This design was run with modified .lib files in place of the original ASAP7 PDK's. Gate delays, capacitances and power were changed (see the excerpt below), so these are not the results of the original ASAP7. The PDK's .lef, .gds and wire RC files are unchanged.

<file path="src/rtl/cmos_pkg.sv">
// ---------------------------------------------------------------------------
// cmos_pkg
//
// Definitions shared by the DVP pixel-capture stage.
//   cap_state_t : capture FSM states
//                   WAIT_INIT - waiting for camera register init to finish
//                   SKIP      - discarding settling frames
//                   WAIT_VS   - armed, waiting for the next frame to begin
//                   ACTIVE    - capturing the current frame
//   COORD_W     : width of the pixel x/y coordinate buses
// ---------------------------------------------------------------------------
package cmos_pkg;

    localparam int COORD_W = 12;

    typedef enum logic [1:0] {
        WAIT_INIT = 2'd0,
        SKIP      = 2'd1,
        WAIT_VS   = 2'd2,
        ACTIVE    = 2'd3
    } cap_state_t;

endpackage

</file>
<file path="src/rtl/dvp_byte_packer.sv">
// ---------------------------------------------------------------------------
// dvp_byte_packer
//
// Packs consecutive DVP bytes into 16-bit RGB565 pixels. The first byte of a
// pair becomes the high byte. A pixel is only emitted when the caller marks
// it as acceptable; rejected pixels still consume their byte pair.
//
// Ports:
//   clk        in   camera pixel clock
//   rst        in   asynchronous active-high reset
//   clear      in   forces the byte phase back to 0 (line end / not capturing)
//   byte_en    in   a valid DVP byte is present on data this cycle
//   accept     in   the pixel completed this cycle may be emitted
//   data       in   registered DVP byte
//   phase      out  0 = next byte is a high byte, 1 = next byte completes a pixel
//   pix_data   out  RGB565 pixel, first byte in [15:8]
//   pix_valid  out  one-cycle strobe per emitted pixel
// ---------------------------------------------------------------------------
module dvp_byte_packer (
    input  logic        clk,
    input  logic        rst,
    input  logic        clear,
    input  logic        byte_en,
    input  logic        accept,
    input  logic [7:0]  data,
    output logic        phase,
    output logic [15:0] pix_data,
    output logic        pix_valid
);

    logic [7:0] hi_byte;

    always_ff @(posedge clk or posedge rst) begin
        if (rst) begin
            phase     <= 1'b0;
            hi_byte   <= 8'h00;
            pix_data  <= 16'h0000;
            pix_valid <= 1'b0;
        end else begin
            // Strobe defaults low and is only raised on the completing byte.
            pix_valid <= 1'b0;
            if (clear) begin
                phase <= 1'b0;
            end else if (byte_en) begin
                phase <= ~phase;
                if (!phase) begin
                    hi_byte <= data;
                end else if (accept) begin
                    pix_data  <= {hi_byte, data};
                    pix_valid <= 1'b1;
                end
            end
        end
    end

endmodule

</file>
<file path="src/rtl/cmos_capture.sv">
// ---------------------------------------------------------------------------
// cmos_capture
//
// DVP pixel-capture stage. After init_done it discards SKIP_FRAMES whole
// frames, then captures each frame from the camera's VSYNC/HREF/D[7:0] bus,
// packing byte pairs into RGB565 pixels tagged with x/y coordinates.
//
// Parameters:
//   H_ACTIVE     pixels per line
//   V_ACTIVE     lines per frame
//   SKIP_FRAMES  complete frames discarded after init_done rises (0 allowed)
//
// Ports:
//   clk          in   camera PCLK, all logic on rising edge
//   rst          in   asynchronous active-high reset
//   init_done    in   camera init finished (already synchronous to clk)
//   cam_vsync    in   vertical sync, high = blanking
//   cam_href     in   high during active line bytes
//   cam_data     in   DVP byte
//   pix_data     out  RGB565 pixel, first byte of pair in [15:8]
//   pix_valid    out  one-cycle strobe per pixel
//   pix_x        out  column of pix_data
//   pix_y        out  row of pix_data
//   frame_start  out  one-cycle pulse when a captured frame begins
//   frame_end    out  one-cycle pulse when a captured frame ends
//   line_err     out  sticky line-format error, cleared at frame_start
//   frame_cnt    out  captured frame count, wraps
//   capturing    out  high while in the ACTIVE state
// ---------------------------------------------------------------------------
module cmos_capture
    import cmos_pkg::*;
#(
    parameter int H_ACTIVE    = 640,
    parameter int V_ACTIVE    = 480,
    parameter int SKIP_FRAMES = 10
) (
    input  logic               clk,
    input  logic               rst,
    input  logic               init_done,
    input  logic               cam_vsync,
    input  logic               cam_href,
    input  logic [7:0]         cam_data,
    output logic [15:0]        pix_data,
    output logic               pix_valid,
    output logic [COORD_W-1:0] pix_x,
    output logic [COORD_W-1:0] pix_y,
    output logic               frame_start,
    output logic               frame_end,
    output logic               line_err,
    output logic [7:0]         frame_cnt,
    output logic               capturing
);

    localparam logic [COORD_W-1:0] H_LIM    = COORD_W'(H_ACTIVE);
    localparam logic [COORD_W-1:0] V_LIM    = COORD_W'(V_ACTIVE);
    localparam logic [15:0]        SKIP_LIM = 16'(SKIP_FRAMES);

    // -----------------------------------------------------------------------
    // Input registers and edge detection
    // -----------------------------------------------------------------------
    logic       vs_r, hr_r, vs_d, hr_d;
    logic [7:0] d_r;

    // NOTE: sequential state uses non-blocking assignments so every register
    // samples the pre-edge value of its source; blocking here would let vs_d
    // see the new vs_r and the edge detectors would never fire.
    always_ff @(posedge clk or posedge rst) begin
        if (rst) begin
            vs_r <= 1'b0;
            hr_r <= 1'b0;
            d_r  <= 8'h00;
            vs_d <= 1'b0;
            hr_d <= 1'b0;
        end else begin
            vs_r <= cam_vsync;
            hr_r <= cam_href;
            d_r  <= cam_data;
            vs_d <= vs_r;
            hr_d <= hr_r;
        end
    end

    logic vs_fall, vs_rise, hr_fall;

    assign vs_fall = vs_d & ~vs_r;
    assign vs_rise = ~vs_d & vs_r;
    assign hr_fall = hr_d & ~hr_r;

    // -----------------------------------------------------------------------
    // Capture qualifiers
    // -----------------------------------------------------------------------
    cap_state_t         state;
    logic               run;
    logic               byte_en;
    logic               line_end;
    logic               pix_try;
    logic               in_range;
    logic               frame_open;
    logic               phase;
    logic [COORD_W-1:0] x;
    logic [COORD_W-1:0] y;
    logic [15:0]        skip_cnt;
    logic               seen_fall;

    // Dropping init_done stops capture at the very edge it is seen.
    assign run = init_done && (state == ACTIVE);

    // HREF during VSYNC blanking is ignored. Inside ACTIVE the only cycle with
    // vs_r high is the vs_rise cycle, and a byte landing there still belongs
    // to the frame, so only a settled-high VSYNC (vs_r & vs_d) masks HREF.
    assign byte_en    = run && hr_r && !(vs_r && vs_d);
    assign line_end   = run && hr_fall;
    assign pix_try    = byte_en && phase;
    assign in_range   = (x < H_LIM) && (y < V_LIM);
    assign frame_open = init_done && (state == WAIT_VS) && vs_fall;

    // -----------------------------------------------------------------------
    // Byte packer
    // -----------------------------------------------------------------------
    dvp_byte_packer u_packer (
        .clk       (clk),
        .rst       (rst),
        .clear     (!run || line_end),
        .byte_en   (byte_en),
        .accept    (in_range),
        .data      (d_r),
        .phase     (phase),
        .pix_data  (pix_data),
        .pix_valid (pix_valid)
    );

    // -----------------------------------------------------------------------
    // Frame FSM with registered pulses and frame counter
    // -----------------------------------------------------------------------
    always_ff @(posedge clk or posedge rst) begin
        if (rst) begin
            state       <= WAIT_INIT;
            skip_cnt    <= 16'd0;
            seen_fall   <= 1'b0;
            frame_start <= 1'b0;
            frame_end   <= 1'b0;
            frame_cnt   <= 8'd0;
            capturing   <= 1'b0;
        end else begin
            frame_start <= 1'b0;
            frame_end   <= 1'b0;
            if (!init_done) begin
                // Abort from any state; an interrupted frame gets no frame_end.
                state     <= WAIT_INIT;
                skip_cnt  <= 16'd0;
                seen_fall <= 1'b0;
                capturing <= 1'b0;
            end else begin
                case (state)
                    WAIT_INIT: begin
                        skip_cnt  <= 16'd0;
                        seen_fall <= 1'b0;
                        state     <= (SKIP_FRAMES > 0) ? SKIP : WAIT_VS;
                    end
                    SKIP: begin
                        // A rise is counted only once a fall has been seen, so
                        // the partial frame in progress at init is not counted.
                        if (vs_fall) begin
                            seen_fall <= 1'b1;
                        end
                        if (vs_rise && seen_fall) begin
                            skip_cnt <= skip_cnt + 16'd1;
                            if (skip_cnt + 16'd1 == SKIP_LIM) begin
                                state <= WAIT_VS;
                            end
                        end
                    end
                    WAIT_VS: begin
                        if (vs_fall) begin
                            state       <= ACTIVE;
                            frame_start <= 1'b1;
                            capturing   <= 1'b1;
                        end
                    end
                    ACTIVE: begin
                        if (vs_rise) begin
                            state     <= WAIT_VS;
                            frame_end <= 1'b1;
                            capturing <= 1'b0;
                            frame_cnt <= frame_cnt + 8'd1;
                        end
                    end
                    default: begin
                        state     <= WAIT_INIT;
                        capturing <= 1'b0;
                    end
                endcase
            end
        end
    end

    // -----------------------------------------------------------------------
    // Coordinates and line error tracking
    // -----------------------------------------------------------------------
    always_ff @(posedge clk or posedge rst) begin
        if (rst) begin
            x        <= '0;
            y        <= '0;
            pix_x    <= '0;
            pix_y    <= '0;
            line_err <= 1'b0;
        end else if (frame_open) begin
            x        <= '0;
            y        <= '0;
            line_err <= 1'b0;
        end else if (line_end) begin
            // x saturates at H_LIM (overlong lines drop pixels), so x != 0
            // means the line produced at least one pixel.
            x <= '0;
            if (x != '0) begin
                y <= y + COORD_W'(1);
            end
            if (phase || (x != H_LIM)) begin
                line_err <= 1'b1;
            end
        end else if (pix_try) begin
            if (in_range) begin
                pix_x <= x;
                pix_y <= y;
                x     <= x + COORD_W'(1);
            end else begin
                line_err <= 1'b1;
            end
        end
    end

endmodule
</file>
<file path="config.mk">
export PLATFORM = asap7
export DESIGN_NAME = cmos_capture
export DESIGN_NICKNAME = d
export VERILOG_FILES = /design/src/rtl/cmos_pkg.sv /design/src/rtl/dvp_byte_packer.sv /design/src/rtl/cmos_capture.sv
export SDC_FILE = /design/constraint.sdc
export NUM_CORES = 1
export LEC_CHECK = 0
export BUFFER_PORTS_ARGS = -buffer_cell BUFx2_ASAP7_75t_R
export CAP_MARGIN = 20
export CORE_UTILIZATION = 55
export CORNER = TC
export CTS_BUF_LIST = BUFx2_ASAP7_75t_R BUFx4_ASAP7_75t_R BUFx8_ASAP7_75t_R
export CTS_CLUSTER_DIAMETER = 40
export CTS_CLUSTER_SIZE = 30
export DETAILED_ROUTE_END_ITERATION = 10
export GPL_ROUTABILITY_DRIVEN = 0
export PLACE_DENSITY = 0.77
export RECOVER_POWER = 25
export SYNTH_ARGS = -nofsm -noshare
export SYNTH_HDL_FRONTEND = slang
export SYNTH_SLANG_ARGS = --single-unit
export TC_NLDM_LIB_FILES = /design/modified/asap7sc7p5t_AO_RVT_TT_nldm_211120.lib /design/modified/asap7sc7p5t_INVBUF_RVT_TT_nldm_220122.lib /design/modified/asap7sc7p5t_OA_RVT_TT_nldm_211120.lib /design/modified/asap7sc7p5t_SIMPLE_RVT_TT_nldm_211120.lib /design/modified/asap7sc7p5t_SEQ_RVT_TT_nldm_220123.lib
</file>
<file path="constraint.sdc">
# times in ps, capacitances in fF
create_clock -name clk -period 420 [get_ports clk]
set_clock_uncertainty 20 [all_clocks]
set_input_delay 0 -clock clk [delete_from_list [all_inputs] [get_ports clk]]
set_output_delay 0 -clock clk [all_outputs]
set_load 0.5 [all_outputs]
</file>
<file path="asap7_excerpts/config.mk">
# Excerpt of asap7/config.mk
# A value set with ?= is a default, which the design's own settings replace.
export DONT_USE_CELLS          = *x1p*_ASAP7* *xp*_ASAP7*
export DONT_USE_CELLS          += SDF* ICG*
export MIN_ROUTING_LAYER       ?= M2
export MIN_CLK_ROUTING_LAYER   ?= M4
export MAX_ROUTING_LAYER       ?= M7
</file>
<file path="asap7_excerpts/tech.lef">
# Excerpt of asap7/lef/asap7_tech_1x_201209.lef
LAYER M1
  TYPE ROUTING ;
  DIRECTION VERTICAL ;
  PITCH 0.036 ;
  WIDTH 0.018 ;
END M1
LAYER M2
  TYPE ROUTING ;
  DIRECTION HORIZONTAL ;
  WIDTH 0.018 ;
  PITCH 0.045 0.036 ;
END M2
LAYER M3
  TYPE ROUTING ;
  DIRECTION VERTICAL ;
  PITCH 0.036 ;
  WIDTH 0.018 ;
END M3
LAYER M4
  TYPE ROUTING ;
  DIRECTION HORIZONTAL ;
  PITCH 0.048 ;
  WIDTH 0.024 ;
END M4
LAYER M5
  TYPE ROUTING ;
  DIRECTION VERTICAL ;
  PITCH 0.048 ;
  WIDTH 0.024 ;
END M5
LAYER M6
  TYPE ROUTING ;
  DIRECTION HORIZONTAL ;
  PITCH 0.064 ;
  WIDTH 0.032 ;
END M6
LAYER M7
  TYPE ROUTING ;
  DIRECTION VERTICAL ;
  PITCH 0.064 ;
  WIDTH 0.032 ;
  TYPE ROUTING ;
  DIRECTION VERTICAL ;
END M7
# Excerpt of asap7/lef/asap7sc7p5t_28_R_1x_220121a.lef
SITE asap7sc7p5t
  CLASS CORE ;
  SIZE 0.054 BY 0.270 ;
END asap7sc7p5t
</file>
<file path="asap7_excerpts/setRC.tcl">
# Excerpt of asap7/setRC.tcl
# Resistance in kohm and capacitance in fF, per um of wire. Final timing uses extracted values instead.
set_layer_rc -layer M2 -resistance 4.62311E-02 -capacitance 1.84542E-01
set_layer_rc -layer M3 -resistance 3.63251E-02 -capacitance 1.53955E-01
set_layer_rc -layer M4 -resistance 2.03083E-02 -capacitance 1.89434E-01
set_layer_rc -layer M5 -resistance 1.93005E-02 -capacitance 1.71593E-01
set_layer_rc -layer M6 -resistance 1.18619E-02 -capacitance 1.76146E-01
set_layer_rc -layer M7 -resistance 1.25311E-02 -capacitance 1.47030E-01
set_wire_rc -signal -resistance 3.23151E-02 -capacitance 1.73323E-01
set_wire_rc -clock -resistance 5.13971E-02 -capacitance 1.44549E-01
</file>
<file path="asap7_excerpts/modified/cells.lib">
/* modified .lib: these are not the original PDK's values */
/* An excerpt, not the whole library; the values are the modified ones that the flow read. Cells:
   for some kinds of gate, the type with the most instances after synthesis (run 1). Some cells of
   the worst setup path after layout (run 1) are included. Delay tables are given for some arcs of
   that path, cut to the rows and columns near its slews and loads. The other tables are samples,
   cut to their first index points. Units and nominal conditions, the same in each file, are given
   once. Everything else is left out. */
/* /design/modified/asap7sc7p5t_AO_RVT_TT_nldm_211120.lib (modified) */
library (asap7sc7p5t_AO_RVT_TT_nldm_211120) {
  delay_model : table_lookup;
  capacitive_load_unit (1,ff);
  leakage_power_unit : "1pW";
  time_unit : "1ps";
  voltage_unit : "1V";
  nom_voltage : 0.7;
  lu_table_template (delay_template_7x7_x1) {
    variable_1 : input_net_transition;
    variable_2 : total_output_net_capacitance;
  }
  cell (AO21x1_ASAP7_75t_R) {
    area : 0.08748;
    leakage_power () {
      value : 151.666;
    }
    pin (Y) {
      direction : output;
      function : "(A1 * A2) + (B)";
      timing () {
        related_pin : "A1";
        timing_sense : positive_unate;
        timing_type : combinational;
        cell_rise (delay_template_7x7_x1) {
          index_1 ("5, 10");
          index_2 ("0.72, 1.44, 2.88");
          values ( \
            "15.4822, 18.521, 24.0427", \
            "16.511, 19.5483, 25.0649" \
          );
        }
      }
    }
    pin (A1) {
      direction : input;
      capacitance : 0.683911;
      rise_capacitance : 0.683911;
      fall_capacitance : 0.673399;
    }
    pin (A2) {
      direction : input;
      capacitance : 0.701125;
      rise_capacitance : 0.701125;
      fall_capacitance : 0.70062;
    }
    pin (B) {
      direction : input;
      capacitance : 0.702007;
      rise_capacitance : 0.694347;
      fall_capacitance : 0.702007;
    }
  }
}
/* /design/modified/asap7sc7p5t_INVBUF_RVT_TT_nldm_220122.lib (modified) */
library (asap7sc7p5t_INVBUF_RVT_TT_nldm_211120) {
  lu_table_template (delay_template_7x7_x1) {
    variable_1 : input_net_transition;
    variable_2 : total_output_net_capacitance;
  }
  cell (BUFx2_ASAP7_75t_R) {
    area : 0.0729;
    leakage_power () {
      value : 222.374;
    }
    pin (Y) {
      direction : output;
      function : "A";
    }
    pin (A) {
      direction : input;
      capacitance : 0.486194;
      rise_capacitance : 0.486194;
      fall_capacitance : 0.486149;
    }
  }
  cell (BUFx3_ASAP7_75t_R) {
    area : 0.08748;
    pin (Y) {
      direction : output;
      function : "A";
      timing () {
        related_pin : "A";
        timing_sense : positive_unate;
        timing_type : combinational;
        cell_fall (delay_template_7x7_x1) {
          index_1 ("20, 40, 80");
          index_2 ("11.52, 23.04, 46.08");
          values ( \
            "36.5447, 49.9915, 76.5397", \
            "43.5822, 56.9023, 83.4054", \
            "53.3388, 66.7895, 93.3034" \
          );
        }
      }
    }
    pin (A) {
      direction : input;
      capacitance : 0.572927;
      rise_capacitance : 0.572927;
      fall_capacitance : 0.572905;
    }
  }
  cell (INVx1_ASAP7_75t_R) {
    area : 0.04374;
    leakage_power () {
      value : 54.2283;
    }
    pin (Y) {
      direction : output;
      function : "!A";
    }
    pin (A) {
      direction : input;
      capacitance : 0.551736;
      rise_capacitance : 0.551736;
      fall_capacitance : 0.551486;
    }
  }
  cell (INVx2_ASAP7_75t_R) {
    area : 0.05832;
    pin (Y) {
      direction : output;
      function : "!A";
      timing () {
        related_pin : "A";
        timing_sense : negative_unate;
        timing_type : combinational;
        cell_fall (delay_template_7x7_x1) {
          index_1 ("20, 40, 80");
          index_2 ("5.76, 11.52, 23.04");
          values ( \
            "17.2014, 26.0576, 43.8351", \
            "23.0199, 33.0249, 50.7228", \
            "31.0085, 44.4315, 64.5076" \
          );
        }
      }
    }
    pin (A) {
      direction : input;
      capacitance : 1.0616;
      rise_capacitance : 1.0616;
      fall_capacitance : 1.06053;
    }
  }
}
/* /design/modified/asap7sc7p5t_OA_RVT_TT_nldm_211120.lib (modified) */
library (asap7sc7p5t_OA_RVT_TT_nldm_211120) {
  lu_table_template (delay_template_7x7_x1) {
    variable_1 : input_net_transition;
    variable_2 : total_output_net_capacitance;
  }
  power_lut_template (power_template_7x7_x1) {
    variable_1 : input_transition_time;
    variable_2 : total_output_net_capacitance;
  }
  cell (OA21x2_ASAP7_75t_R) {
    area : 0.10206;
    leakage_power () {
      value : 208.052;
    }
    pin (Y) {
      direction : output;
      function : "(A1 * B) + (A2 * B)";
      timing () {
        related_pin : "A1";
        timing_sense : positive_unate;
        timing_type : combinational;
        cell_rise (delay_template_7x7_x1) {
          index_1 ("10, 20");
          index_2 ("1.44, 2.88, 5.76");
          values ( \
            "25.0323, 29.1119, 36.1887", \
            "28.6966, 32.7143, 39.8035" \
          );
        }
      }
      internal_power () {
        related_pin : "B";
        when : "(!A1 * A2)";
        rise_power (power_template_7x7_x1) {
          index_1 ("5, 10");
          index_2 ("1.44, 2.88");
          values ( \
            "0.147604, 0.154736", \
            "0.144457, 0.151375" \
          );
        }
      }
    }
    pin (A1) {
      direction : input;
      capacitance : 0.460388;
      rise_capacitance : 0.45413;
      fall_capacitance : 0.460388;
    }
    pin (A2) {
      direction : input;
      capacitance : 0.48546;
      rise_capacitance : 0.484657;
      fall_capacitance : 0.48546;
    }
    pin (B) {
      direction : input;
      capacitance : 0.475303;
      rise_capacitance : 0.475303;
      fall_capacitance : 0.469042;
    }
  }
}
/* /design/modified/asap7sc7p5t_SIMPLE_RVT_TT_nldm_211120.lib (modified) */
library (asap7sc7p5t_SIMPLE_RVT_TT_nldm_211120) {
  lu_table_template (delay_template_7x7_x1) {
    variable_1 : input_net_transition;
    variable_2 : total_output_net_capacitance;
  }
  power_lut_template (power_template_7x7_x1) {
    variable_1 : input_transition_time;
    variable_2 : total_output_net_capacitance;
  }
  cell (AND2x2_ASAP7_75t_R) {
    area : 0.08748;
    leakage_power () {
      value : 149.786;
    }
    pin (Y) {
      direction : output;
      function : "(A * B)";
    }
    pin (A) {
      direction : input;
      capacitance : 0.43016;
      rise_capacitance : 0.43016;
      fall_capacitance : 0.418392;
    }
    pin (B) {
      direction : input;
      capacitance : 0.468427;
      rise_capacitance : 0.468162;
      fall_capacitance : 0.468427;
    }
  }
  cell (AND5x2_ASAP7_75t_R) {
    area : 0.2916;
    pin (Y) {
      direction : output;
      function : "(A * B * C * D * E)";
      timing () {
        related_pin : "D";
        timing_sense : positive_unate;
        timing_type : combinational;
        cell_fall (delay_template_7x7_x1) {
          index_1 ("20, 40, 80");
          index_2 ("5.76, 11.52, 23.04");
          values ( \
            "40.091, 50.0823, 69.1961", \
            "47.4615, 57.4731, 76.5663", \
            "60.086, 70.1114, 89.2266" \
          );
        }
      }
    }
    pin (A) {
      direction : input;
      capacitance : 0.887699;
      rise_capacitance : 0.882488;
      fall_capacitance : 0.887699;
    }
    pin (B) {
      direction : input;
      capacitance : 0.844584;
      rise_capacitance : 0.844584;
      fall_capacitance : 0.8142;
    }
    pin (C) {
      direction : input;
      capacitance : 0.870258;
      rise_capacitance : 0.870258;
      fall_capacitance : 0.839288;
    }
    pin (D) {
      direction : input;
      capacitance : 0.84338;
      rise_capacitance : 0.84338;
      fall_capacitance : 0.806945;
    }
    pin (E) {
      direction : input;
      capacitance : 0.832091;
      rise_capacitance : 0.832091;
      fall_capacitance : 0.797082;
    }
  }
  cell (MAJx2_ASAP7_75t_R) {
    area : 0.13122;
    leakage_power () {
      value : 212.372;
    }
    pin (Y) {
      direction : output;
      function : "(A * B) + (A * C) + (B * C)";
      timing () {
        related_pin : "A";
        timing_sense : positive_unate;
        timing_type : combinational;
        cell_rise (delay_template_7x7_x1) {
          index_1 ("5, 10");
          index_2 ("1.44, 2.88");
          values ( \
            "19.1897, 22.5949", \
            "20.496, 23.8944" \
          );
        }
      }
    }
    pin (A) {
      direction : input;
      capacitance : 0.53188;
      rise_capacitance : 0.531556;
      fall_capacitance : 0.53188;
    }
    pin (B) {
      direction : input;
      capacitance : 1.00366;
      rise_capacitance : 0.995705;
      fall_capacitance : 1.00366;
    }
    pin (C) {
      direction : input;
      capacitance : 0.853519;
      rise_capacitance : 0.853519;
      fall_capacitance : 0.852778;
    }
  }
  cell (NAND2x1_ASAP7_75t_R) {
    area : 0.08748;
    leakage_power () {
      value : 139.59;
    }
    pin (Y) {
      direction : output;
      function : "(!A) + (!B)";
      timing () {
        related_pin : "A";
        timing_sense : negative_unate;
        timing_type : combinational;
        cell_rise (delay_template_7x7_x1) {
          index_1 ("20, 40, 80");
          index_2 ("5.76, 11.52");
          values ( \
            "27.7644, 45.3405", \
            "33.6656, 51.0484", \
            "44.9271, 62.8527" \
          );
        }
      }
      internal_power () {
        related_pin : "B";
        rise_power (power_template_7x7_x1) {
          index_1 ("5, 10, 20");
          index_2 ("0.72, 1.44");
          values ( \
            "0.127971, 0.133061", \
            "0.122936, 0.126925", \
            "0.117956, 0.120991" \
          );
        }
      }
    }
    pin (A) {
      direction : input;
      capacitance : 0.930772;
      rise_capacitance : 0.930772;
      fall_capacitance : 0.896733;
    }
    pin (B) {
      direction : input;
      capacitance : 0.930911;
      rise_capacitance : 0.929512;
      fall_capacitance : 0.930911;
    }
  }
  cell (NOR2x1_ASAP7_75t_R) {
    area : 0.08748;
    leakage_power () {
      value : 103.399;
    }
    pin (Y) {
      direction : output;
      function : "(!A * !B)";
      timing () {
        related_pin : "B";
        timing_sense : negative_unate;
        timing_type : combinational;
        cell_rise (delay_template_7x7_x1) {
          index_1 ("40, 80");
          index_2 ("0.72, 1.44, 2.88");
          values ( \
            "17.7134, 23.0677, 31.4825", \
            "22.4873, 29.7845, 41.0199" \
          );
        }
      }
    }
    pin (A) {
      direction : input;
      capacitance : 0.811102;
      rise_capacitance : 0.780632;
      fall_capacitance : 0.811102;
    }
    pin (B) {
      direction : input;
      capacitance : 0.823916;
      rise_capacitance : 0.823916;
      fall_capacitance : 0.821915;
    }
  }
  cell (OR3x1_ASAP7_75t_R) {
    area : 0.08748;
    leakage_power () {
      value : 189.67;
    }
    pin (Y) {
      direction : output;
      function : "(A) + (B) + (C)";
      timing () {
        related_pin : "A";
        timing_sense : positive_unate;
        timing_type : combinational;
        cell_rise (delay_template_7x7_x1) {
          index_1 ("5, 10, 20");
          index_2 ("0.72, 1.44");
          values ( \
            "10.3777, 12.7647", \
            "11.6847, 14.0672", \
            "13.9272, 16.3155" \
          );
        }
      }
    }
    pin (A) {
      direction : input;
      capacitance : 0.627;
      rise_capacitance : 0.627;
      fall_capacitance : 0.624777;
    }
    pin (B) {
      direction : input;
      capacitance : 0.586246;
      rise_capacitance : 0.574248;
      fall_capacitance : 0.586246;
    }
    pin (C) {
      direction : input;
      capacitance : 0.586549;
      rise_capacitance : 0.573431;
      fall_capacitance : 0.586549;
    }
  }
  cell (TIEHIx1_ASAP7_75t_R) {
    area : 0.04374;
    leakage_power () {
      value : 1.0785;
    }
    pin (H) {
      direction : output;
      function : "1";
    }
  }
  cell (XNOR2x2_ASAP7_75t_R) {
    area : 0.16038;
    leakage_power () {
      value : 286.21;
    }
    pin (Y) {
      direction : output;
      function : "(A * B) + (!A * !B)";
      timing () {
        related_pin : "A";
        timing_sense : positive_unate;
        timing_type : combinational;
        when : "B";
        cell_rise (delay_template_7x7_x1) {
          index_1 ("5, 10, 20");
          index_2 ("1.44, 2.88");
          values ( \
            "18.0987, 21.1532", \
            "19.053, 22.107", \
            "20.911, 23.9549" \
          );
        }
      }
    }
    pin (A) {
      direction : input;
      capacitance : 0.953202;
      rise_capacitance : 0.949025;
      fall_capacitance : 0.953202;
    }
    pin (B) {
      direction : input;
      capacitance : 0.921541;
      rise_capacitance : 0.921541;
      fall_capacitance : 0.819055;
    }
  }
}
/* /design/modified/asap7sc7p5t_SEQ_RVT_TT_nldm_220123.lib (modified) */
library (asap7sc7p5t_SEQ_RVT_TT_nldm_220123) {
  lu_table_template (delay_template_7x7) {
    variable_1 : input_net_transition;
    variable_2 : total_output_net_capacitance;
  }
  power_lut_template (passive_power_template_7x1) {
    variable_1 : input_transition_time;
  }
  cell (DFFASRHQNx1_ASAP7_75t_R) {
    area : 0.37908;
    leakage_power () {
      value : 311.639;
    }
    pin (QN) {
      direction : output;
      function : "IQN";
      timing () {
        related_pin : "CLK";
        timing_sense : non_unate;
        timing_type : rising_edge;
        cell_rise (delay_template_7x7) {
          index_1 ("5, 10, 20");
          index_2 ("2.88, 5.76, 11.52");
          values ( \
            "46.8012, 56.9583, 74.4386", \
            "48.0459, 58.2036, 75.6842", \
            "50.4676, 60.6218, 78.1171" \
          );
        }
      }
    }
    pin (CLK) {
      direction : input;
      capacitance : 0.45827;
      rise_capacitance : 0.45827;
      fall_capacitance : 0.456485;
      internal_power () {
        when : "(!D * !RESETN * !SETN * !QN)";
        rise_power (passive_power_template_7x1) {
          index_1 ("5, 10, 20");
          values ( \
            "0.248323, 0.24562, 0.241082" \
          );
        }
      }
    }
    pin (D) {
      direction : input;
      capacitance : 0.556062;
      rise_capacitance : 0.556062;
      fall_capacitance : 0.553167;
    }
    pin (RESETN) {
      direction : input;
      capacitance : 0.732392;
      rise_capacitance : 0.732392;
      fall_capacitance : 0.729951;
    }
    pin (SETN) {
      direction : input;
      capacitance : 1.06866;
      rise_capacitance : 1.06647;
      fall_capacitance : 1.06866;
    }
    ff (IQN,IQNN) {
      clear : "!SETN";
      clocked_on : "CLK";
      next_state : "!D";
      preset : "!RESETN";
    }
  }
}
</file>
Results with the modified .lib:
## After elaboration in Yosys (flattened, before gate mapping)

Cells that the tools add are included.

| operators by class | value |
|---|---|
| equality and inequality tests | 14 |
| muxes and demuxes | 39 |
| reductions and logical operators | 32 |
| order comparisons | 2 |
| add/sub/neg operators | 4 |
| bitwise gates (word level) | 10 |

Operators with widths:

| operator | count |
|---|---|
| two-way mux 12 bit | 7 |
| two-way mux 16 bit | 2 |
| case mux 16 bit (2 select lines) | 1 |
| adder 12 x 1 -> 12 bit (second input constant) | 2 |
| two-way mux 1 bit | 21 |
| adder 16 x 1 -> 16 bit (second input constant) | 1 |
| equality test 16 x 4 -> 1 bit (second input constant) | 1 |
| inequality test 3 bit (second input constant) | 5 |
| < comparator 12 x 10 -> 1 bit (second input constant) | 1 |
| < comparator 12 x 9 -> 1 bit (second input constant) | 1 |
| inequality test 12 x 10 -> 1 bit (second input constant) | 1 |
| AND reduction 3 bit | 4 |
| AND reduction 4 bit | 3 |
| nonzero test 12 bit | 1 |
| logical AND 1 bit | 10 |
| two-way mux 2 bit | 5 |
| inequality test 3 x 1 -> 1 bit (second input constant) | 3 |
| adder 8 x 1 -> 8 bit (second input constant) | 1 |
| case mux 2 bit (4 select lines) | 1 |
| AND reduction 2 bit | 4 |
| inverter 1 bit | 7 |
| nonzero test 2 bit | 3 |
| nonzero test 3 bit | 2 |
| equality test 2 bit (second input constant) | 2 |
| 7 further kinds | 12 |

| storage, ports and cells | value |
|---|---|
| logic and storage cells | 122 |
| register bits | 117 |
| output and inout bits | 53 |
| bits of input ports | 13 |

## Logic depth before layout (Yosys ltp)

Gate-level depths: netlist (run 1).

| logic depth | value |
|---|---|
| word-level depth | 8 |
| gate-level depth with buffers | 9 |
| mapped depth without buffers | 6 |

## Cells and area by module

From an unflattened synthesis (run 1), not the netlist that was laid out.

| second synthesis, totals | value |
|---|---|
| cell total of the unflattened synthesis | 574 |
| area total of the unflattened synthesis | 85.512 um^2 |

Modules (own cells, without submodules):

| module | times used | area each (um^2) | seq. area each (um^2) | cells each |
|---|---|---|---|---|
| cmos_capture | 1 | 67.272 | 34.496 | 456 |
| dvp_byte_packer | 1 | 18.240 | 9.856 | 118 |

## Worst setup path before layout (run 1)

OpenSTA, ideal clock, no wires.

| path | value |
|---|---|
| path kind | reg-to-reg |
| start | reg state[0] |
| end | reg y[7] |
| data arrival time | 275.0 ps |
| setup time | 13.2 ps |
| cell stages (with the launch flop) | 10 |
| setup slack | 111.8 ps |
| clock period less this slack | 308.2 ps |
| required time | 386.8 ps |
| buffers on the path | 3 |
| cell sequence | DFFASRHQNx1 BUFx6f OR2x2 OR4x1 OA21x2 BUFx6f OR5x1 OAI21x1 OA211x2 BUFx6f |

| between the ends | value |
|---|---|
| cells in the longest elaborated chain, start to end | 5 |
| elaborated cells between the ends (all ways) | 10 |
| those cells by class | 2 x eq/ne; 1 x mux; 7 x reduce/logical |

RTL lines:

| item | RTL line | RTL |
|---|---|---|
| from (decl) | cmos_capture.sv:92 | `cap_state_t state;` |
| from (signal assigned) | cmos_capture.sv:158 | `state <= (SKIP_FRAMES > 0) ? SKIP : WAIT_VS;` |
| equality test 2 bit (on tied branches) | cmos_capture.sv:115, cmos_capture.sv:106 |  |
| logical AND 1 bit (on tied branches) | cmos_capture.sv:115, cmos_capture.sv:106 |  |
| logical AND 1 bit (on tied branches) | cmos_capture.sv:115, cmos_capture.sv:112 |  |
| nonzero test 2 bit (no line) | -- |  |
| AND reduction 2 bit (no line) | -- |  |
| to (signal assigned) | cmos_capture.sv:216 | `y <= y + COORD_W'(1);` |
| to (decl) | cmos_capture.sv:101 | `logic [COORD_W-1:0] y;` |

Several ways; a longest one is shown, not always the timed one.
A chain may end at the register's enable or synchronous reset.

## Worst setup path after layout (run 1)

| path | value |
|---|---|
| start | reg state[0] |
| end | reg x[0] |

| between the ends | value |
|---|---|
| cells in the longest elaborated chain, start to end | 7 |
| elaborated cells between the ends (all ways) | 14 |
| those cells by class | 2 x eq/ne; 2 x mux; 10 x reduce/logical |

RTL lines:

| item | RTL line | RTL |
|---|---|---|
| equality test 2 bit | cmos_capture.sv:106 | `assign run = init_done && (state == ACTIVE);` |
| logical AND 1 bit | cmos_capture.sv:106 |  |
| logical AND 1 bit (2 in series) | cmos_capture.sv:111 | `assign byte_en = run && hr_r && !(vs_r && vs_d);` |
| logical AND 1 bit | cmos_capture.sv:113 | `assign pix_try = byte_en && phase;` |
| nonzero test 3 bit (no line) | -- |  |
| AND reduction 2 bit (no line) | -- |  |
| to (signal assigned) | cmos_capture.sv:225 | `x <= x + COORD_W'(1);` |
| to (decl) | cmos_capture.sv:100 | `logic [COORD_W-1:0] x;` |

Several ways; a longest one is shown, not always the timed one.

## Cells and area after synthesis (run 1), for the excerpt's cell types

Cells by type:

| cell type | count | total area (um^2) |
|---|---|---|
| DFFASRHQNx1 | 117 | 44.352 |
| INVx1 | 75 | 3.280 |
| OA21x2 | 46 | 4.695 |
| NAND2x1 | 44 | 3.849 |
| AND2x2 | 22 | 1.925 |
| AO21x1 | 21 | 1.837 |
| OR3x1 | 18 | 1.575 |
| BUFx2 | 17 | 1.239 |
| NOR2x1 | 15 | 1.312 |
| XNOR2x2 | 7 | 1.123 |
| BUFx3 | 5 | 0.437 |
| INVx2 | 2 | 0.117 |
| AND5x2 | 1 | 0.292 |
| MAJx2 | 1 | 0.131 |
| TIEHIx1 | 1 | 0.044 |
| types not in the excerpt (19) | 122 | 13.734 |
| all cells | 514 | 79.942 |

## Worst setup path after layout (run 1), arc by arc

With extracted wires. A load is pins plus wire; the timer also models wire resistance, so a delay can differ from the table's value at that load.

| launch | value |
|---|---|
| path kind | reg-to-reg |
| launch clock arrival | 79.2 ps |

Arc by arc:

| cell type | timing arc | transitions | input wire delay (ps) | slew at the input (ps) | fanout | load capacitance (fF) | cell delay (ps) |
|---|---|---|---|---|---|---|---|
| DFFASRHQNx1 | CLK to QN | rise to rise | 0.0 | 14.9 | 8 | 6.75 | 61.9 |
| NOR2x1 | B to Y | rise to fall | 0.5 | 53.2 | 3 | 2.60 | 31.2 |
| AND5x2 | D to Y | fall to fall | 0.2 | 34.3 | 5 | 4.30 | 42.6 |
| NAND2x1 | A to Y | fall to rise | 0.5 | 21.0 | 11 | 8.33 | 35.5 |
| INVx2 | A to Y | rise to fall | 0.2 | 64.0 | 12 | 10.59 | 37.1 |
| BUFx3 | A to Y | fall to fall | 0.2 | 50.3 | 17 | 14.29 | 47.2 |
| NOR2x1 | B to Y | fall to rise | 0.7 | 43.4 | 1 | 0.52 | 16.6 |
| OA21x2 | A1 to Y | rise to rise | 0.0 | 19.7 | 1 | 0.65 | 26.4 |

| at the end point | value |
|---|---|
| data arrival time | 380.2 ps |
| required time | 464.9 ps |
| setup slack | 84.7 ps |

Results with the modified .lib:
==> run_results.csv, run 1 <==
group,metric,value,unit
global_route,grt_overflow,0,
sta,slew_violations,0,
sta,worst_slack,84.73,ps
critical_path,start_kind,"flip-flop",
logic_synthesis,async_reset_ff_share,100.0,%
cts,numClockSinks,117,
finish,finalNetCount,776,
critical_path,cp_common_cell,"NOR2x1",
hold_path,hold_path_class,"input pin to flip-flop",
route,antenna_left,0,
sta,timing.final.crit_period,335.3,ps
floorplan,dieArea,197.6,µm²
finish,postLayoutCellArea,99.60,µm²
logic_synthesis,syn_avg_cell_area,0.1555,µm²
sta,setup_viol_count_final,0,
global_route,grt_first_pass_wirelength,2.407,mm
sta,fmax,2.983,GHz
cts,numCtsBuffers,17,
logic_synthesis,yosys.area.top_type,"DFFASRHQNx1",
flow_run,drv_cap,0,
logic_synthesis,synth_seq_cells,117,
logic_synthesis,synth_top_area_share,55.48,%
cts,clkTransAtPathRegs,16,ps
floorplan,boundaryPins,66,
finish,ff_latch_area,44.35,µm²
route,vias,5449,
logic_synthesis,yosys-top-cells-area,"DFFASRHQNx1 55%, OA21x2 5.9%, NAND2x1 4.8%",
critical_path,cpMaxStageDelayCell,"DFFASRHQNx1",
logic_synthesis,synth.cell_area,79.94,µm²
finish,nFillCells,707,
critical_path,path_max_fanout,17,
global_route,grt_max_degree,66,
logic_synthesis,yosys_warnings,1,
power_and_ir_drop,p_per_area,5074,mW/mm²
sta,hold_viol,0,
sta,setup_tns,0,ps
global_route,grt_usage,9.445,%
cts,root_buffer,"BUFx4",
power_and_ir_drop,leakage,96.46,nW
critical_path,worstSetupEndpointType,"flip-flop",
finish,multiInputGateArea,29.60,µm²
cts,clk_latency,80,ps
route,finalWirelength,1.437,mm
finish,diodes,0,
cts,cts_tree,"done",
power_and_ir_drop,ir_drop,0.001708,V
floorplan,fp.coreArea,142.4,µm²
floorplan,start_util,56.13,%
route,drcViolationCount,0,
logic_synthesis,synth.distinct_cells,34,
placement,post-place-ws,88.24,ps
floorplan,die_w,14.06,µm
sta,slew_headroom,8.082,%
floorplan,die_y,14.06,µm
critical_path,cp.required,465,ps
critical_path,path_class,"flip-flop to flip-flop",
placement,dpl.hpwl,954.8,µm
logic_synthesis,netlist_instances,514,
sta,period_share,79.83,%
critical_path,arrival,380,ps
cts,clock_path_buffers,2,
critical_path,crit_chain,"NOR2x1 > AND5x2 > NAND2x1 > INVx2 > BUFx3 > NOR2x1 > OA21x2",
route,vias_per_cell,6.329,
finish,final_core_util,69.93,%
floorplan,rows,44,
sta,worst_pin_slew,294.1,ps
placement,placed_cell_area,90.37,µm²
placement,io_buffers,65,
finish,drive_gt1_share,35.45,%
sta,rsz0062_at_grt,"false",
logic_synthesis,synth_seq_area_share,55.48,%
route,drt_iter0_drc,150,
cts,hold_buffers,72,
finish,area_growth,24.59,%
cts,cts_setup_buffers,0,
outcome,status,"completed",
critical_path,crit_path_max_incr_delay,62,ps
logic_synthesis,ys.flop_type,"DFFASRHQNx1",
global_route,grt_pass1_vias,5170,
cts,htreeDepth,4,
route,first_pass_iters,4,
route,avgRoutedWirePerCell,1.669,µm
==> worst max-delay path, delay by kind of cell, from the launching register on <==
family                 cells  cell delay, ps
AOI/OAI and AO/OA          1              26
buffers and inverters      2              84
DFF                        1              62
and+or+nand+nor            4             126
==> area by class of cell <==
cell class,count,share of cell area [%]
Multi-Input combinational cell,291,29.72
Clock buffer,24,3.733
Inverter,77,3.411
Sequential cell,117,44.53
Clock inverter,5,0.3953
Timing Repair Buffer,142,10.50
Tie cell,117,5.138
Tap cell,88,2.576
==> through the flow <==
step | hold WS (ps) | std cells | total power [mW]
after floorplan | -27.47 | 630 | 0.2506
after global placement | -10.98 | 760 | 0.2551
after detailed placement | -10.95 | 760 | 0.2559
after CTS | 11.30 | 861 | 0.5087
after global routing | 8.085 | 861 | 0.5247
final | 13.11 | 861 | 0.5054
==> flip-flops by register name, indices dropped and copies added (netlist names), 8 cells and up <==
name / flops
skip_cnt: 16
u_packer.pix_data: 16
y: 12
x: 12
u_packer.hi_byte: 8
pix_x: 12
d_r: 8
pix_y: 12
frame_cnt: 8
==> logic make-up after synthesis <==
logic type               count (synthesis)  synth area share, %
AO/OA/AOI/OAI                          116                15.56
XOR/XNOR                                12                2.407
adder cells (fa/ha/maj)                  1               0.1641
buffers and inverters                  105                7.441
flip-flops                             117                55.48
AND/OR/NAND/NOR                        162                18.89
other                                    1              0.05471
==> cells in the final DEF, fill, tap and decap left out, types with 3 or more instances in the layout <==
cell | synthesis | routed
NOR2x1 | 15 | 15
AND4x1 | 9 | 9
TIEHIx1 | 1 | 117
AND3x1 | 19 | 19
DFFASRHQNx1 | 117 | 117
BUFx2 | 17 | 143
XNOR2x2 | 7 | 7
INVx3 | 0 | 3
OR3x1 | 18 | 18
AOI21x1 | 13 | 13
OA21x2 | 46 | 46
OR4x1 | 10 | 10
AND5x1 | 4 | 4
OAI21x1 | 24 | 24
BUFx8 | 0 | 19
XOR2x2 | 5 | 5
INVx1 | 75 | 75
OA211x2 | 5 | 5
OR2x2 | 11 | 11
OR5x1 | 5 | 5
AND2x2 | 22 | 22
AO21x1 | 21 | 21
NAND2x1 | 44 | 44
==> cells in the mapped netlist, types with 11 or more instances <==
cell         number
AND3x1           19
AND2x2           22
BUFx2            17
INVx1            75
OAI21x1          24
DFFASRHQNx1     117
NAND2x1          44
AOI21x1          13
NOR2x1           15
OA21x2           46
OR3x1            18
AO21x1           21
OR2x2            11
==> final timing paths <==
| kind | from | to | slack, ps | cells after the start |
|---|---|---|---|---|
| hold reg to reg | pix_x[0]$_DFFE_PP0P_ | pix_x[0]$_DFFE_PP0P_ | 25 | 1 |
| setup reg to reg | state[0]$_DFFE_PP0P_ | x[0]$_DFFE_PP0P_ | 85 | 7 |
| hold / removal | cam_href | hr_r$_DFF_PP0_ | 13 | 7 |
| setup / recovery | state[0]$_DFFE_PP0P_ | x[0]$_DFFE_PP0P_ | 85 | 7 |
| max in group asynchronous | rst | pix_x[4]$_DFFE_PP0P_ | 182 | 9 |
| min in group asynchronous | rst | pix_x[6]$_DFFE_PP0P_ | 27 | 8 |
==> per-layer routing <==
layer	share of wire (%)	wire length (µm)	up-vias	GRT usage, %
M7	0	0	-	0
M6	0	0	0	0
M5	3.1	45	0	3.147
M4	9.4	135	54	3.157
M3	53	760	344	19.83
M2	35	496	2985	20.21
M1	-	-	2066	-
==> report_power, final <==
group | internal, mW | switching, mW | total [mW]
clock | 0.127 | 0.117 | 0.245
sequential | 0.204 | 0.0105 | 0.214
combinational | 0.0183 | 0.0282 | 0.0466
Power figures use the tool's default switching activity.
==> run 2: changes to the inputs <==
- clock period: 420 -> 320 ps (I/O delays scaled with it)
Results with the modified .lib:
==> run 2 against run 1 <==
Against the previous run:
- critical path depth stayed put
- worst setup slack worse by 65 ps
- hold slack worse by 2.1 ps
- cell count is 0.93% higher
- total power is 34% higher
- register-to-register slack worse by 65 ps
- fmax is 12% higher
- combinational power is 36% higher
- sequential power is 30% higher
- utilization is 0.71 points higher
==> run_results.csv, run 2 (same netlist as run 1, synthesis figures left out) <==
group,metric,value,unit
global_route,grt_overflow,0,
sta,rsz0062_at_grt,"false",
route,drcViolationCount,0,
critical_path,start_kind,"flip-flop",
finish,final_core_util,70.64,%
finish,top_regs,"skip_cnt: 16 flops, u_packer.pix_data: 16 flops",
finish,diodes,0,
sta,timing.final.crit_period,300.5,ps
sta,slew_violations,0,
critical_path,r2r-end,"x[2]$_DFFE_PP0P_",
global_route,grt_first_pass_wirelength,2.345,mm
route,vias,5494,
sta,setup_viol_count_final,0,
sta,period_share,93.92,%
placement,io_buffers,65,
floorplan,fp.coreArea,142.4,µm²
sta,fmax,3.327,GHz
cts,numCtsBuffers,17,
sta,worst_pin_slew,264.9,ps
power_and_ir_drop,leakage,98.59,nW
sta,slew_headroom,17.23,%
floorplan,die_y,14.06,µm
route,vias_per_cell,6.322,
power_and_ir_drop,ir_drop,0.002492,V
floorplan,die_w,14.06,µm
cts,cts_setup_buffers,0,
cts,clk_latency,83,ps
route,drt_iter0_drc,176,
route,avgRoutedWirePerCell,1.625,µm
floorplan,dieArea,197.6,µm²
hold_path,hold_path_class,"input pin to flip-flop",
critical_path,r2r_cells,7,
placement,post-place-ws,28.03,ps
sta,hold_viol,0,
global_route,grt_usage,9.252,%
cts,numClockSinks,117,
critical_path,path_class,"flip-flop to flip-flop",
finish,final_common_cell,"BUFx2",
cts,htreeDepth,4,
critical_path,worstSetupEndpointType,"flip-flop",
critical_path,crit_start,"state[1]$_DFFE_PP0P_",
route,antenna_left,0,
finish,area_growth,25.84,%
finish,finalNetCount,782,
critical_path,path_max_fanout,10,
finish,drive_gt1_share,36.24,%
sta,setup_tns,0,ps
floorplan,boundaryPins,66,
placement,dpl.hpwl,971.6,µm
floorplan,start_util,56.13,%
global_route,grt_pass1_vias,5110,
finish,postLayoutCellArea,100.6,µm²
floorplan,rows,44,
cts,cts_tree,"done",
cts,clock_path_buffers,2,
critical_path,arrival,347,ps
sta,worst_slack,19.47,ps
finish,nFillCells,683,
critical_path,crit_end,"x[2]$_DFFE_PP0P_",
critical_path,r2r_setup_slack,19,ps
critical_path,r2r_start,"state[1]$_DFFE_PP0P_",
global_route,grt_max_degree,57,
cts,root_buffer,"BUFx4",
placement,placed_cell_area,91.13,µm²
cts,clkTransAtPathRegs,17,ps
power_and_ir_drop,p_per_area,6734,mW/mm²
route,finalWirelength,1.412,mm
critical_path,cp.required,366,ps
flow_run,drv_cap,0,
finish,mostFrequentLayoutCells,"137 x BUFx2, 117 x DFFASRHQNx1, 117 x TIEHIx1, 74 x INVx1, 46 x OA21x2",
route,first_pass_iters,3,
outcome,status,"completed",
==> run 2: how the worst min path moves through the flow <==
stage	startpoint	to	slack [ps]	cells past startpoint
global route	cam_vsync	vs_r$_DFF_PP0_	5	7
detailed placement	cam_data[6]	d_r[6]$_DFF_PP0_	-11	1
global placement	cam_vsync	vs_r$_DFF_PP0_	-11	1
CTS	cam_vsync	vs_r$_DFF_PP0_	9	7
finish	cam_vsync	vs_r$_DFF_PP0_	11	7
floorplan	cam_data[0]	d_r[0]$_DFF_PP0_	-27	0
==> run 2: what timing repair did <==
item | CTS | global route
gates resized for setup | 0 | 0
hold endpoints to repair | 119 | 0
hold buffers | 70 | 0
==> run 2: area by class of cell <==
cell class	count	area, µm²	share of cell area (%)
Clock buffer	19	3.251	3.232
Clock inverter	12	1.239	1.232
Inverter	77	3.412	3.391
Multi-Input combinational cell	291	29.60	29.42
Sequential cell	117	44.35	44.09
Tap cell	88	2.566	2.551
Tie cell	117	5.118	5.087
Timing Repair Buffer	148	11.07	11.00
==> run 2: worst max-delay path, stage by stage, from the launching register on <==
cell,delay [ps]
DFFASRHQNx1,60
NOR2x1,30
AND5x2,53
NAND2x1,12
BUFx3,30
OR3x1,31
XOR2x2,28
AND2x2,18
==> run 2: layer usage <==
layer,wire length [µm],GRT usage (%),vias to the layer above
M1,-,-,2080
M5,43,3.273,0
M7,0,0,-
M2,507,20.19,3047
M4,125,3.136,53
M6,0,0,0
M3,736,18.92,314
==> run 2: power breakdown <==
part	switching, mW	total (mW)	internal [mW]
logic	0.0383	0.0632	0.0248
registers	0.0126	0.279	0.267
clock network	0.175	0.335	0.159
==> run 2: stage by stage <==
step | hold WS, ps | power [mW] | instances
final | 10.96 | 0.6775 | 869
after global routing | 5.338 | 0.7008 | 869
after CTS | 9.318 | 0.6801 | 869
after detailed placement | -10.94 | 0.3371 | 768
after global placement | -11.05 | 0.3361 | 768
after floorplan | -27.47 | 0.3285 | 630
==> run 3: changes to the inputs <==
- BUFFER_PORTS_ARGS: -buffer_cell BUFx2_ASAP7_75t_R -> unset
- CORE_ASPECT_RATIO: unset -> 1.5
- DONT_BUFFER_PORTS: unset -> 1
- PLACE_DENSITY: 0.77 -> 0.73
Results with the modified .lib:
==> run 3 against run 2 <==
Against the previous run:
- design area fell by 3.4%
- global-route usage up 0.20 points
- flip-flop and latch count unchanged
- clock power down 2%
- sequential power is essentially flat
- critical path depth fell by 1
- wire length rose by 4.7%
- worst setup slack improved by 4.6 ps
- critical path type unchanged
- largest cell class unchanged
- largest power group unchanged
- highest routed layer unchanged
==> run_results.csv, run 3 (same netlist as run 1, synthesis figures left out) <==
group,metric,value,unit
global_route,grt_pass1_vias,5050,
sta,worst_pin_slew,255.6,ps
finish,finalNetCount,730,
power_and_ir_drop,ir_drop,0.003252,V
placement,dp.cells,725,
cts,clk_latency,81,ps
finish,mostFrequentLayoutCells,"117 x DFFASRHQNx1, 117 x TIEHIx1, 87 x BUFx2, 73 x INVx1, 46 x OA21x2",
cts,clkTransAtPathRegs,17,ps
power_and_ir_drop,power.switching,0.2194,mW
route,drcViolationCount,0,
power_and_ir_drop,p_seq_share,41.3,%
sta,rsz0062_at_grt,"false",
cts,cts_setup_buffers,0,
critical_path,arrival,341,ps
route,vias_per_cell,6.251,
floorplan,start_util,56.10,%
floorplan,dieArea,198.5,µm²
route,vias,5232,
cts,htreeDepth,4,
finish,fin_cells,837,
route,antenna_left,0,
finish,diodes,0,
critical_path,r2r-end,"skip_cnt[13]$_DFFE_PP0P_",
flow_run,drv_cap,0,
sta,slew_headroom,20.11,%
route,dr_wl_m4,124,µm
floorplan,die_w,11.84,µm
sta,timing.final.crit_period,295.9,ps
power_and_ir_drop,switching_share,32.58,%
power_and_ir_drop,pwr-share-clk,48.9,%
power_and_ir_drop,leakage,88.27,nW
finish,top_regs,"skip_cnt: 16 flops, u_packer.pix_data: 16 flops",
route,m2_length,465,µm
critical_path,r2r_cells,6,
cts,numCtsBuffers,17,
global_route,grt_usage,9.448,%
floorplan,boundaryPins,66,
global_route,grt_max_degree,56,
sta,setup_tns,0,ps
route,avgRoutedWirePerCell,1.767,µm
sta,hold_viol,0,
critical_path,path_max_fanout,11,
power_and_ir_drop,p_per_area,6933,mW/mm²
global_route,grt_first_pass_wirelength,2.421,mm
sta,slew_violations,0,
cts,clock_path_buffers,2,
critical_path,r2r_setup_slack,24,ps
route,dr_wl_m3,844,µm
hold_path,hold_path_class,"input pin to flip-flop",
critical_path,path_class,"flip-flop to flip-flop",
sta,period_share,92.48,%
floorplan,die_y,16.77,µm
finish,area_growth,21.54,%
critical_path,r2r_start,"state[0]$_DFFE_PP0P_",
critical_path,cp.required,365,ps
route,drt_iter0_drc,170,
power_and_ir_drop,p_int,0.4541,mW
critical_path,start_kind,"flip-flop",
floorplan,rows,54,
finish,drive_gt1_share,31.82,%
route,first_pass_iters,4,
cts,root_buffer,"BUFx4",
hold_path,whs_endpoint,"seen_fall$_DFFE_PP0P_",
global_route,grt_overflow,0,
finish,nFillCells,701,
cts,numClockSinks,117,
hold_path,min_from,"init_done",
power_and_ir_drop,p_comb_share,9.8,%
floorplan,fp.coreArea,142.5,µm²
critical_path,worstSetupEndpointType,"flip-flop",
sta,fmax,3.379,GHz
cts,cts_tree,"done",
placement,dpl.hpwl,1.019,mm
hold_path,min_path_cells,6,
sta,setup_viol_count_final,0,
route,finalWirelength,1.479,mm
placement,io_buffers,0,
outcome,status,"completed",
## run 3: changes by cell type in the layout (fill, tap and decap cells not counted), sizes merged
cell     change
BUF         -49
INV          -2
CKINVDC      -1
## run 3: final cells by class
cell class                 count  area, µm²  share of cell area, %
sequential                   117      44.35                  45.65
multi-input combinational    291      29.60                  30.46
timing repair buffer          96      7.290                  7.503
tie                          117      5.118                  5.267
clock buffer                  22      3.470                  3.571
inverter                      77      3.441                  3.541
tap                          108      3.149                  3.241
clock inverter                 9     0.7436                 0.7653
## run 3: routing by layer
| layer | global-route usage, % | share of wire, % |
|---|---|---|
| M3 | 21.60 | 57 |
| M2 | 18.78 | 31 |
| M5 | 2.536 | 3.0 |
| M4 | 2.852 | 8.4 |
| M7 | 0 | 0 |
| M6 | 0 | 0 |
## run 3: worst max-delay path by stage
stage / cells after the start / start / end / slack [ps]
finish: 6 / state[0]$_DFFE_PP0P_ / skip_cnt[13]$_DFFE_PP0P_ / 24
CTS: 6 / state[1]$_DFFE_PP0P_ / y[7]$_DFFE_PP0P_ / 26
floorplan: 9 / state[0]$_DFFE_PP0P_ / y[7]$_DFFE_PP0P_ / 12
detailed placement: 6 / state[1]$_DFFE_PP0P_ / y[7]$_DFFE_PP0P_ / 30
global placement: 6 / state[1]$_DFFE_PP0P_ / y[8]$_DFFE_PP0P_ / 34
global route: 6 / state[0]$_DFFE_PP0P_ / skip_cnt[14]$_DFFE_PP0P_ / 18
## run 3: critical path: stages, from the launching register on
cell	delay, ps
DFFASRHQNx1	51
INVx1	19
AND3x1	44
AO21x1	57
INVx1	48
AO21x1	32
NAND2x1	8
## run 3: power groups by stage
stage | registers [mW] | clock network, mW | logic, mW
after floorplan | 0.283 | 0 | 0.0455
after global placement | 0.284 | 0 | 0.0510
after detailed placement | 0.284 | 0 | 0.0519
after CTS | 0.278 | 0.332 | 0.0656
after global routing | 0.278 | 0.346 | 0.0706
final | 0.278 | 0.329 | 0.0663
## run 3: metrics by stage
stage               total power [mW]  utilization (%)  hold slack (ps)  instance area, µm²  setup WS [ps]
floorplan                     0.3285                -           -27.47               85.03          11.82
global placement              0.3348            61.19           -27.43               87.20          33.80
detailed placement            0.3359            61.19           -27.43               87.20          30.17
CTS                           0.6758            68.29           0.6310               97.32          25.99
global route                  0.6954            68.18            1.493               97.16          17.52
finish                        0.6736            68.18            3.833               97.16          24.06
## run 3: repair_timing
item                                   CTS  global route
gates resized for setup                  0             0
endpoints found under the hold margin  172             0
hold buffers                            81             0
